===== src/rtl/keypad_pkg.sv =====
// Shared types and helpers for the keypad scan receiver: debounce FSM states,
// per-frame classification results and a saturating key-count adder.
package keypad_pkg;

  typedef enum logic [1:0] {
    IDLE,
    DEBOUNCE,
    PRESSED,
    RELEASE
  } kp_state_t;

  typedef enum logic [1:0] {
    FR_NONE,
    FR_SINGLE,
    FR_MULTI
  } kp_frame_t;

  // Key counts only need to distinguish none / one / more than one.
  function automatic logic [1:0] sat_add2(input logic [1:0] a, input logic [1:0] b);
    logic [2:0] sum;
    sum = {1'b0, a} + {1'b0, b};
    return (sum >= 3'd2) ? 2'd2 : sum[1:0];
  endfunction

endpackage


===== src/rtl/onehot_encoder.sv =====
// One-hot to binary index encoder; onehot_ok is high only when exactly one
// bit of the input vector is set.
module onehot_encoder
  import keypad_pkg::*;
#(
  parameter  int WIDTH = 5,
  localparam int IDX_W = (WIDTH > 1) ? $clog2(WIDTH) : 1
) (
  input  logic [WIDTH-1:0] vec,
  output logic [IDX_W-1:0] idx,
  output logic             onehot_ok
);

  logic [1:0] ones;

  // NOTE: every always_comb output gets a default before any branch, so no
  // path leaves it unassigned and no latch is inferred.
  always_comb begin
    idx  = '0;
    ones = 2'd0;
    for (int i = 0; i < WIDTH; i++) begin
      if (vec[i]) begin
        idx = idx | IDX_W'(i);
      end
      ones = sat_add2(ones, {1'b0, vec[i]});
    end
    onehot_ok = (ones == 2'd1);
  end

endmodule


===== src/rtl/keypad_scan_reader.sv =====
// Receive side of the one-hot column scan: accumulates row returns over each
// scan frame, classifies the frame and debounces presses/releases per frame.
module keypad_scan_reader
  import keypad_pkg::*;
#(
  parameter  int COLS            = 5,
  parameter  int ROWS            = 4,
  parameter  int DEBOUNCE_FRAMES = 4,
  localparam int CODE_W          = $clog2(ROWS * COLS),
  localparam int COL_W           = (COLS > 1) ? $clog2(COLS) : 1,
  localparam int ROW_W           = (ROWS > 1) ? $clog2(ROWS) : 1,
  localparam int CNT_W           = $clog2(DEBOUNCE_FRAMES + 1)
) (
  input  logic              clk,
  input  logic              rst,
  input  logic [COLS-1:0]   col_strobe,
  input  logic [ROWS-1:0]   row_in,
  output logic              key_valid,
  output logic [CODE_W-1:0] key_code,
  output logic              key_held,
  output logic              multi_key
);

  logic [COL_W-1:0]  col_idx;
  logic              col_ok;

  onehot_encoder #(.WIDTH(COLS)) u_col_enc (
    .vec       (col_strobe),
    .idx       (col_idx),
    .onehot_ok (col_ok)
  );

  // Frame accumulator: acc_cnt != 0 doubles as "a hit has been recorded".
  logic [1:0]        acc_cnt;
  logic [CODE_W-1:0] acc_code;
  logic              synced;

  logic [ROW_W-1:0]  row_sel;
  logic [1:0]        cyc_cnt;
  logic [CODE_W-1:0] hit_code;
  logic [1:0]        nxt_cnt;
  logic [CODE_W-1:0] nxt_code;
  logic              frame_end;
  logic              frame_done;
  kp_frame_t         frame_res;

  always_comb begin
    row_sel = '0;
    cyc_cnt = 2'd0;
    for (int r = ROWS - 1; r >= 0; r--) begin
      if (row_in[r]) begin
        row_sel = ROW_W'(r);
      end
    end
    for (int r = 0; r < ROWS; r++) begin
      cyc_cnt = sat_add2(cyc_cnt, {1'b0, row_in[r]});
    end
    hit_code = CODE_W'(row_sel) * CODE_W'(COLS) + CODE_W'(col_idx);

    // Non-one-hot cycles contribute nothing and cannot end a frame.
    nxt_cnt    = col_ok ? sat_add2(acc_cnt, cyc_cnt) : acc_cnt;
    nxt_code   = (acc_cnt != 2'd0) ? acc_code : hit_code;
    frame_end  = col_ok & col_strobe[COLS-1];
    frame_done = frame_end & synced;

    if (nxt_cnt == 2'd0) begin
      frame_res = FR_NONE;
    end else if (nxt_cnt == 2'd1) begin
      frame_res = FR_SINGLE;
    end else begin
      frame_res = FR_MULTI;
    end
  end

  // NOTE: sequential state is written only with non-blocking assignments so
  // every register samples pre-edge values regardless of statement order.
  always_ff @(posedge clk or posedge rst) begin
    if (rst) begin
      acc_cnt  <= 2'd0;
      acc_code <= '0;
      synced   <= 1'b0;
    end else if (col_ok) begin
      if (frame_end) begin
        acc_cnt  <= 2'd0;
        acc_code <= '0;
        synced   <= 1'b1;
      end else begin
        acc_cnt  <= nxt_cnt;
        acc_code <= nxt_code;
      end
    end
  end

  kp_state_t         state;
  logic [CNT_W-1:0]  cnt;
  logic [CODE_W-1:0] cand;
  logic [CNT_W-1:0]  cnt_inc;
  logic              at_limit;

  always_comb begin
    cnt_inc  = cnt + CNT_W'(1);
    at_limit = (cnt_inc == CNT_W'(DEBOUNCE_FRAMES));
  end

  // Debounce FSM: advances only on classified frames; outputs are registered.
  always_ff @(posedge clk or posedge rst) begin
    if (rst) begin
      state     <= IDLE;
      cnt       <= '0;
      cand      <= '0;
      key_valid <= 1'b0;
      key_code  <= '0;
      key_held  <= 1'b0;
      multi_key <= 1'b0;
    end else begin
      key_valid <= 1'b0;
      if (frame_done) begin
        multi_key <= (frame_res == FR_MULTI);
        case (state)
          IDLE: begin
            if (frame_res == FR_SINGLE) begin
              cand <= nxt_code;
              if (DEBOUNCE_FRAMES == 1) begin
                state     <= PRESSED;
                cnt       <= '0;
                key_valid <= 1'b1;
                key_code  <= nxt_code;
                key_held  <= 1'b1;
              end else begin
                state <= DEBOUNCE;
                cnt   <= CNT_W'(1);
              end
            end
          end
          DEBOUNCE: begin
            if (frame_res == FR_SINGLE) begin
              if (nxt_code == cand) begin
                if (at_limit) begin
                  state     <= PRESSED;
                  cnt       <= '0;
                  key_valid <= 1'b1;
                  key_code  <= cand;
                  key_held  <= 1'b1;
                end else begin
                  cnt <= cnt_inc;
                end
              end else begin
                cand <= nxt_code;
                cnt  <= CNT_W'(1);
              end
            end else begin
              state <= IDLE;
              cnt   <= '0;
            end
          end
          PRESSED: begin
            if (frame_res == FR_NONE) begin
              if (DEBOUNCE_FRAMES == 1) begin
                state    <= IDLE;
                cnt      <= '0;
                key_held <= 1'b0;
              end else begin
                state <= RELEASE;
                cnt   <= CNT_W'(1);
              end
            end
          end
          RELEASE: begin
            if (frame_res == FR_NONE) begin
              if (at_limit) begin
                state    <= IDLE;
                cnt      <= '0;
                key_held <= 1'b0;
              end else begin
                cnt <= cnt_inc;
              end
            end else begin
              state <= PRESSED;
              cnt   <= '0;
            end
          end
          default: begin
            state <= IDLE;
            cnt   <= '0;
          end
        endcase
      end
    end
  end

endmodule

===== config.mk =====
export PLATFORM = asap7
export DESIGN_NAME = keypad_scan_reader
export DESIGN_NICKNAME = d
export VERILOG_FILES = /design/src/rtl/keypad_pkg.sv /design/src/rtl/onehot_encoder.sv /design/src/rtl/keypad_scan_reader.sv
export SDC_FILE = /design/constraint.sdc
export NUM_CORES = 1
export LEC_CHECK = 0
export ABC_AREA = 0
export BUFFER_PORTS_ARGS = -buffer_cell BUFx2_ASAP7_75t_R
export CAP_MARGIN = 15
export CORE_MARGIN = 2
export CORE_UTILIZATION = 60
export CORNER = WC
export CTS_CLUSTER_DIAMETER = 30
export DETAILED_ROUTE_END_ITERATION = 12
export PLACE_DENSITY = 0.93
export SLEW_MARGIN = 20
export SYNTH_ARGS = -nofsm -noshare
export SYNTH_HDL_FRONTEND = slang
export SYNTH_SLANG_ARGS = --single-unit
export TNS_END_PERCENT = 30

===== constraint.sdc =====
# times in ps, capacitances in fF
create_clock -name clk -period 1210 [get_ports clk]
set_input_delay 60.5 -clock clk [delete_from_list [all_inputs] [get_ports clk]]
set_output_delay 60.5 -clock clk [all_outputs]
set_load 0.5 [all_outputs]

==> results of run 1 <==
==> metal layers <==
layer | vias to the layer above | share of wire | track usage
M1 | 805 | - | -
M2 | 1165 | 0.37 | 0.113
M3 | 102 | 0.51 | 0.107
M4 | 10 | 0.099 | 0.0124
M5 | 0 | 0.017 | 0.0141
M6 | 0 | 0 | 0
M7 | - | 0 | 0
==> registers in the layout (all words and copies together) (netlist names), 2 cells and up <==
register and count:
acc_cnt 2, acc_code 5, cand 5, cnt 3
key_code 5, state 2
==> worst paths after layout <==
path / from / to / slack, ps / depth (start not counted)
max: row_in[0] / key_code[0]$_DFFE_PP0P_ / 555 / 14
min: col_strobe[4] / acc_cnt[1]$_DFFE_PP0P_ / 9 / 2
max reg2reg: acc_cnt[1]$_DFFE_PP0P_ / key_code[0]$_DFFE_PP0P_ / 628 / 8
min reg2reg: synced$_DFFE_PP0P_ / synced$_DFFE_PP0P_ / 80 / 1
max in group asynchronous: rst / acc_code[3]$_DFFE_PP0P_ / 1127 / 3
min in group asynchronous: rst / cand[3]$_DFFE_PP0P_ / 38 / 3
==> metrics by stage <==
| step | worst slack [ps] | utilization | power [W] | cell area, um2 | hold slack, ps |
|---|---|---|---|---|---|
| floorplan | 522 | - | 0.0000483 | 30.6 | 76.7 |
| global route | 541 | 0.701 | 0.0000626 | 32.7 | 6.07 |
| global placement | 491 | 0.693 | 0.0000502 | 32.3 | 80.3 |
| detailed placement | 472 | 0.693 | 0.0000507 | 32.3 | 80.6 |
| finish | 555 | 0.701 | 0.0000604 | 32.7 | 8.58 |
| CTS | 558 | 0.701 | 0.0000603 | 32.7 | 7.86 |
==> layout by cell type, fill, tap and decap left out, drive strengths merged, types with 8 or more instances in the layout <==
cell type and n:
DFFASRHQN 26, OR2 8, OR3 11, OA21 11, TIEHI 26, AO21 20
AND2 10, OR4 8, BUF 23, INV 23, NAND2 20, AND3 8
AOI21 16
==> final cells by class <==
type | instances | area, um2 | share of cell area
timing repair buffer | 19 | 1.39 | 0.0423
tie | 26 | 1.14 | 0.0348
clock buffer | 4 | 0.394 | 0.0120
tap | 50 | 1.46 | 0.0446
multi-input combinational | 159 | 17.5 | 0.534
inverter | 23 | 1.01 | 0.0307
sequential | 26 | 9.86 | 0.301
==> cells by family after synthesis <==
group           Yosys count  share of synthesized area
fa+ha+maj                 2                     0.0114
other cells               1                    0.00148
flops                    26                      0.334
xor+xnor                  9                     0.0489
simple gates             77                      0.248
buf+inv                  34                     0.0731
compound gates           71                      0.283
==> power groups by stage <==
| stage | sequential, W | clock (W) | combinational, W |
|---|---|---|---|
| 3_5_place_dp | 0.0000255 | 0 | 0.0000252 |
| 6_report | 0.0000249 | 0.0000101 | 0.0000254 |
| 2_1_floorplan | 0.0000236 | 0 | 0.0000247 |
| 3_3_place_gp | 0.0000254 | 0 | 0.0000248 |
| 5_1_grt | 0.0000252 | 0.0000108 | 0.0000266 |
| 4_1_cts | 0.0000249 | 0.0000101 | 0.0000253 |
==> results.ini, run 1 <==
[outcome]
status = completed

[sta]
finalSetupViolations = 0
fin_crit_ps = 655
rsz0062_at_grt = false
clock.fmax_mhz = 1530
slew-limit-headroom = 0.456
hold_viol = 0
worst_pin_slew_ps = 174
period_share = 0.541
fin_setup_tns_ps = 0
clock_skew_ps = 7.23
drv_slew = 0

[yosys]
synth.distinct_cells = 36
synth.cell_area_um2 = 29.5
syn_inst = 220
synthArstFlopShare = 1.00
yosysTopAreaCell = DFFASRHQNx1
synth_warnings = 1
post-synth-top-area-fraction = 0.334
syn_avg_cell_area_um2 = 0.134
ys_seq_area_frac = 0.334
synth_area_leaders = DFFASRHQNx1 33%, AOI21x1 6.3%, AO21x1 5.9%
ys_seq_elements = 26
synth_common_cells = 26 x DFFASRHQNx1, 23 x INVx1, 20 x AO21x1, 19 x NAND2x1, 16 x AOI21x1
synth.most_common_cell = DFFASRHQNx1
synth_flop_cell = DFFASRHQNx1

[pwr]
power_per_cell_area_nw_per_um2 = 1850
swShare = 0.377
power.switching_w = 0.0000228
power_frac_clock = 0.167
power_leakage_nw = 312
p_int_w = 0.0000373
p_seq_frac = 0.412
vdd_drop_max_mv = 0.618
p_comb_frac = 0.421

[placement]
gp_congestion = 0.511
place_inst = 303
dpl.hpwl_um = 413
numPortBuffers = 18

[clock_tree]
htreeDepth = 1
cts_root_buf = BUFx2
clk_pin_slew_worst_paths_ps = 66
postCtsSetupBuffers = 0
cts_resized = 0
cts_tree = done
cts.path.max_buffers = 2
numCtsBuffers = 3
postCtsHoldBufs = 0
clk_latency_ps = 76
cts_sinks = 26

[worst_hold_path]
holdCritPathClass = input pin to flip-flop

[route]
drt-wirelength-per-cell_um = 1.68
vias = 2082
route.m3.wl_um = 263
wl_um = 515
wl_m2_um = 190
viasPerCell = 6.78
antenna_left = 0
drc = 0
drtIter0Drc = 37
m4_wirelength_um = 51
drtPass1Iterations = 3

[die]
core_area_um2 = 46.7
io_pins = 19
die_x_um = 11.0
start_util = 0.633
fp.dieH_um = 11.0
row_count = 25
fp.dieArea_um2 = 121

[setup_path]
crit_required_ps = 1257
worstPathMaxFanout = 10
path_class = input pin to flip-flop
cp_cell_sequence = BUFx2 -> OR2x2 -> OR3x1 -> NAND2x1 -> OR4x1 -> FAx1 -> INVx1 -> OA21x2 -> XNOR2x2 -> AND3x1 -> NAND3x1 -> OR5x1 -> AND2x2 -> AOI21x1
slowest_delay_ps = 99
startpoint_type = input pin
crit_family = simple AND/OR/NAND/NOR gates
crit_path_top_delay_cell = OR5x1
cp-end-kind = flip-flop
cp_num_buf_inv = 2
worstPathArrival_ps = 702

[job]
max-cap-violations = 0

[finish]
n_fill_cell = 257
area_delta_synth_final_pct = 10.8
antenna_cells = 0
drive_above_1_share = 0.280
nets = 270
stdcell_count = 307

[global_route]
grt_pass1_vias = 1924
globalRouteOverflowTotal = 0
grt_pass1_wl_um = 862
grt_max_degree = 27
grt_usage = 0.0513

Power figures use the tool's default switching activity.
==> run 2: changes to the inputs <==
clock period = 638 ps   (was 1210 ps; I/O delays follow)
==> results.ini, run 2 (synthesis results as in run 1) <==
[sta]
clock_skew_ps = 8.48  ; +1.25 ps
hold_viol = 0  ; unchanged
slew-limit-headroom = 0.464  ; +0.00746
fin_setup_tns_ps = 0  ; unchanged
clock.fmax_mhz = 1700
rsz0062_at_grt = false
fin_crit_ps = 589
worst_pin_slew_ps = 172  ; -2.39 ps
period_share = 0.923
finalSetupViolations = 0  ; unchanged
drv_slew = 0  ; unchanged

[finish]
drive_above_1_share = 0.359  ; +0.0787
nets = 300  ; +11%
seq_area_um2 = 9.86  ; unchanged
final_cell_mix = 48 x BUFx2, 26 x DFFASRHQNx1, 26 x TIEHIx1
biggestRegsByFlops = acc_code (5), cand (5), key_code (5)
area_delta_synth_final_pct = 18.2
antenna_cells = 0  ; unchanged
layout_commonest_cell = BUFx2
stdcell_count = 337  ; +9.8%
n_fill_cell = 241  ; -6.2%
multi_input_area_um2 = 17.5  ; +0.33%

[clock_tree]
postCtsHoldBufs = 0  ; unchanged
postCtsSetupBuffers = 0  ; unchanged
cts_sinks = 26  ; unchanged
cts_resized = 0  ; unchanged
cts_tree = done
clk_pin_slew_worst_paths_ps = 67  ; about the same
clk_latency_ps = 76  ; about the same
htreeDepth = 1  ; unchanged
numCtsBuffers = 3  ; unchanged
cts.path.max_buffers = 2  ; unchanged
cts_root_buf = BUFx2

[setup_path]
cp-end-kind = flip-flop
startpoint_type = flip-flop
worstPathArrival_ps = 637  ; -65 ps
worstPathMaxFanout = 9  ; -1
r2r_cells = 8  ; unchanged
crit_required_ps = 686  ; -571 ps
path_class = flip-flop to flip-flop

[route]
drtIter0Drc = 44  ; +19%
drt-wirelength-per-cell_um = 1.61  ; -3.8%
vias = 2195  ; +5.4%
antenna_left = 0  ; unchanged
drtPass1Iterations = 2  ; -1
drc = 0  ; unchanged
viasPerCell = 6.51  ; -4.0%
wl_um = 544  ; +5.6%

[job]
max-cap-violations = 0  ; unchanged

[pwr]
power_per_cell_area_nw_per_um2 = 3290  ; +78%
power_leakage_nw = 347  ; +11%
vdd_drop_max_mv = 0.927  ; +50%

[global_route]
grt_pass1_wl_um = 942  ; +9.3%
grt_max_degree = 27  ; unchanged
globalRouteOverflowTotal = 0  ; unchanged
grt_usage = 0.0560  ; +0.00462
grt_pass1_vias = 2166  ; +13%

[worst_hold_path]
holdPathStages = 3  ; +1
holdCritPathClass = input pin to flip-flop

[die]
row_count = 25  ; unchanged
fp.dieArea_um2 = 121  ; unchanged
core_area_um2 = 46.7  ; unchanged
die_x_um = 11.0  ; unchanged
start_util = 0.633  ; unchanged
io_pins = 19  ; unchanged
fp.dieH_um = 11.0  ; unchanged

[placement]
place_inst = 333  ; +9.9%
gp_congestion = 0.519  ; +1.5%
numPortBuffers = 18  ; unchanged
dpl.hpwl_um = 461  ; +12%

[outcome]
status = completed

run 2: cell types whose count changed in the layout (fill, tap and decap cells not counted):
cell and change:
BUFx2 +26, BUFx8 -1, BUFx3 +4, INVx3 +1, NAND2x1 -1, NAND2x2 +1
run 2: worst paths after layout:
kind / startpoint / slack (ps) / end
max reg2reg: acc_cnt[1]$_DFFE_PP0P_ / 49 / key_code[0]$_DFFE_PP0P_
max: acc_cnt[1]$_DFFE_PP0P_ / 49 / key_code[0]$_DFFE_PP0P_
max in group asynchronous: rst / 582 / synced$_DFFE_PP0P_
min: col_strobe[4] / 8 / acc_cnt[1]$_DFFE_PP0P_
min in group asynchronous: rst / 9 / key_code[1]$_DFFE_PP0P_
min reg2reg: synced$_DFFE_PP0P_ / 81 / synced$_DFFE_PP0P_
run 2: where the power goes:
group | switching, W | internal [W]
Sequential | 0.00000735 | 0.0000399
Combinational | 0.0000259 | 0.0000256
Clock | 0.0000114 | 0.00000441
run 2: final cells by class:
class / instances / share of cell area
Timing Repair Buffer: 49 / 0.104
Sequential cell: 26 / 0.282
Clock inverter: 1 / 0.00209
Tap cell: 50 / 0.0418
Multi-Input combinational cell: 159 / 0.502
Inverter: 23 / 0.0288
Clock buffer: 3 / 0.00626
Tie cell: 26 / 0.0326
run 2: worst max-delay path, cell delays in order (launching register included):
cell,delay [ps]
DFFASRHQNx1,146
NAND2x1,87
OA21x2,59
XNOR2x2,35
AND3x1,40
NAND3x1,26
OR5x1,97
AND2x2,50
AOI21x1,18
run 2: routing by layer:
layer	wire length, um	vias up	part of all wire	track usage
M1	-	864	-	-
M2	207	1219	0.38	0.118
M3	293	105	0.54	0.127
M4	37	7	0.068	0.0124
M5	6	0	0.011	0.0107
M6	0	0	0	0
M7	0	-	0	0
run 2: stage by stage:
stage / hold WS [ps] / cell area [um2] / setup slack [ps] / total power, W / utilization
6_report: 7.56 / 34.9 / 49.0 / 0.000115 / 0.748
5_1_grt: 2.75 / 34.9 / 34.8 / 0.000119 / 0.748
4_1_cts: 3.64 / 34.9 / 50.7 / 0.000115 / 0.748
3_5_place_dp: 81.8 / 34.6 / -24.5 / 0.0000998 / 0.742
3_3_place_gp: 80.1 / 34.6 / -5.03 / 0.0000988 / 0.742
2_1_floorplan: 54.4 / 31.0 / -2.00 / 0.0000919 / -
==> run 3: changes to the inputs <==
CELL_PAD_IN_SITES_DETAIL_PLACEMENT = 1   (was default)
CELL_PAD_IN_SITES_GLOBAL_PLACEMENT = 1   (was default)
CORE_UTILIZATION = 48   (was 60)
PLACE_DENSITY = 0.92   (was 0.93)
SLEW_MARGIN = default   (was 20)
==> results.ini, run 3 (synthesis results as in run 1) <==
[outcome]
status = completed

[die]
fp.dieH_um = 11.8  ; +7.5%
start_util = 0.502  ; -0.131
io_pins = 19  ; unchanged
row_count = 28  ; +12%
core_area_um2 = 58.8  ; +26%
die_x_um = 11.8  ; +7.5%
fp.dieArea_um2 = 140  ; +16%

[sta]
drv_slew = 0  ; unchanged
slew-limit-headroom = 0.450  ; -0.0142
worst_slack_ps = 47.3  ; -1.76 ps
period_share = 0.926  ; +0.00276
clock_skew_ps = 8.52  ; +0.0478 ps
fin_crit_ps = 591  ; +1.76 ps
finalSetupViolations = 0  ; unchanged
hold_viol = 0  ; unchanged
fin_setup_tns_ps = 0  ; unchanged
worst_pin_slew_ps = 176  ; +4.56 ps
rsz0062_at_grt = false
clock.fmax_mhz = 1690  ; -0.30%

[setup_path]
worstPathArrival_ps = 638  ; +2 ps
r2r_slack_ps = 47  ; -2 ps
crit_path_top_delay_cell = DFFASRHQNx1
worstPathMaxFanout = 9  ; unchanged
crit_cells = 7  ; -1
cp_num_buf_inv = 0  ; unchanged
crit_required_ps = 686  ; about the same
cp_common_cell = AND2x2
r2r_cells = 7  ; -1
cp_cell_sequence = AND2x2 -> AND5x1 -> AO221x1 -> XOR2x2 -> OR5x1 -> AND2x2 -> AOI21x1
crit_family = simple AND/OR/NAND/NOR gates
slowest_delay_ps = 144  ; -2 ps
cp-end-kind = flip-flop
path_class = flip-flop to flip-flop
startpoint_type = flip-flop

[placement]
gp_congestion = 0.543  ; +4.7%
dpl.hpwl_um = 497  ; +7.9%
place_ws_ps = -34.1  ; -9.60 ps
numPortBuffers = 18  ; unchanged

[route]
drtIter0Drc = 41  ; -6.8%
drc = 0  ; unchanged
drtPass1Iterations = 3  ; +1
antenna_left = 0  ; unchanged
drt-wirelength-per-cell_um = 1.73  ; +7.3%
wl_um = 594  ; +9.2%
vias = 2182  ; -0.59%
viasPerCell = 6.36  ; -2.3%

[finish]
layout_commonest_cell = BUFx2
drive_above_1_share = 0.359  ; unchanged
area_delta_synth_final_pct = 19.1
n_fill_cell = 445  ; +85%
final_cell_mix = 50 x BUFx2, 26 x DFFASRHQNx1, 26 x TIEHIx1
multi_input_area_um2 = 17.5  ; unchanged
antenna_cells = 0  ; unchanged
nets = 300  ; unchanged
biggestRegsByFlops = acc_code (5), cand (5), key_code (5)
seq_area_um2 = 9.86  ; unchanged

[clock_tree]
htreeDepth = 1  ; unchanged
postCtsHoldBufs = 0  ; unchanged
clk_pin_slew_worst_paths_ps = 70  ; +3 ps
postCtsSetupBuffers = 0  ; unchanged
cts_root_buf = BUFx2
clk_latency_ps = 76  ; about the same
cts_tree = done
cts_resized = 0  ; unchanged
cts.path.max_buffers = 2  ; unchanged
numCtsBuffers = 3  ; unchanged
cts_sinks = 26  ; unchanged

[pwr]
power_per_cell_area_nw_per_um2 = 3380  ; +2.7%
vdd_drop_max_mv = 0.911  ; -1.7%
power_leakage_nw = 348  ; +0.29%
power_w = 0.000119  ; +3.5%

[job]
max-cap-violations = 0  ; unchanged

[worst_hold_path]
holdCritPathClass = input pin to flip-flop
holdPathStages = 3  ; unchanged

[global_route]
grt_pass1_vias = 2145  ; -0.97%
grt_usage = 0.0541  ; -0.00182
grt_max_degree = 27  ; unchanged
globalRouteOverflowTotal = 0  ; unchanged
grt_pass1_wl_mm = 1.01  ; +7.1%

==> run 3: changes by cell type in the layout (fill, tap and decap cells not counted) <==
cell / change
BUFx2: +2
BUFx3: -2
BUFx8: +1
INVx3: -1
==> run 3: final timing paths <==
check	start	end
max in group asynchronous	rst	acc_code[1]$_DFFE_PP0P_
min in group asynchronous	rst	cnt[2]$_DFFE_PP0P_
worst max-delay path	acc_cnt[0]$_DFFE_PP0P_	key_code[0]$_DFFE_PP0P_
worst min-delay path	col_strobe[4]	acc_cnt[1]$_DFFE_PP0P_
worst max register to register	acc_cnt[0]$_DFFE_PP0P_	key_code[0]$_DFFE_PP0P_
worst min register to register	synced$_DFFE_PP0P_	synced$_DFFE_PP0P_
==> run 3: area by class of cell <==
cell class              count  share of cell area
multi-input cells         159               0.499
flip-flops and latches     26               0.280
repair buffers             49               0.102
well taps                  56              0.0464
tie cells                  26              0.0323
inverters                  23              0.0286
clock buffers               4              0.0112
==> run 3: worst register-to-register path: cells and delay by family, from the launching register on <==
family | cells | stage delay [ps]
flip-flops | 1 | 144
AND/OR/NAND/NOR | 4 | 292
XOR/XNOR | 1 | 56
AO/OA/AOI/OAI | 2 | 70
==> run 3: routing by layer <==
layer | up-vias | global-route usage | wire [um]
M5 | 0 | 0.0134 | 8
M7 | - | 0 | 0
M1 | 865 | - | -
M4 | 5 | 0.0159 | 43
M2 | 1241 | 0.112 | 228
M6 | 0 | 0 | 0
M3 | 71 | 0.119 | 314
==> run 3: metrics by stage <==
step	hold slack [ps]	utilization	cell area, um2	std cells
finish	4.28	0.598	35.2	343
global route	1.11	0.598	35.2	343
CTS	2.71	0.598	35.2	343
detailed placement	80.5	0.592	34.8	339
global placement	80.9	0.592	34.8	339
floorplan	54.4	-	31.0	245
==> run 3: power by group <==
part,internal [W],leakage [nW],switching [W],total (W)
registers,0.0000399,69.7,0.00000721,0.0000472
clock network,0.00000795,6.13,0.0000115,0.0000194
logic,0.0000256,272,0.0000265,0.0000523
total,0.0000734,348,0.0000452,0.000119
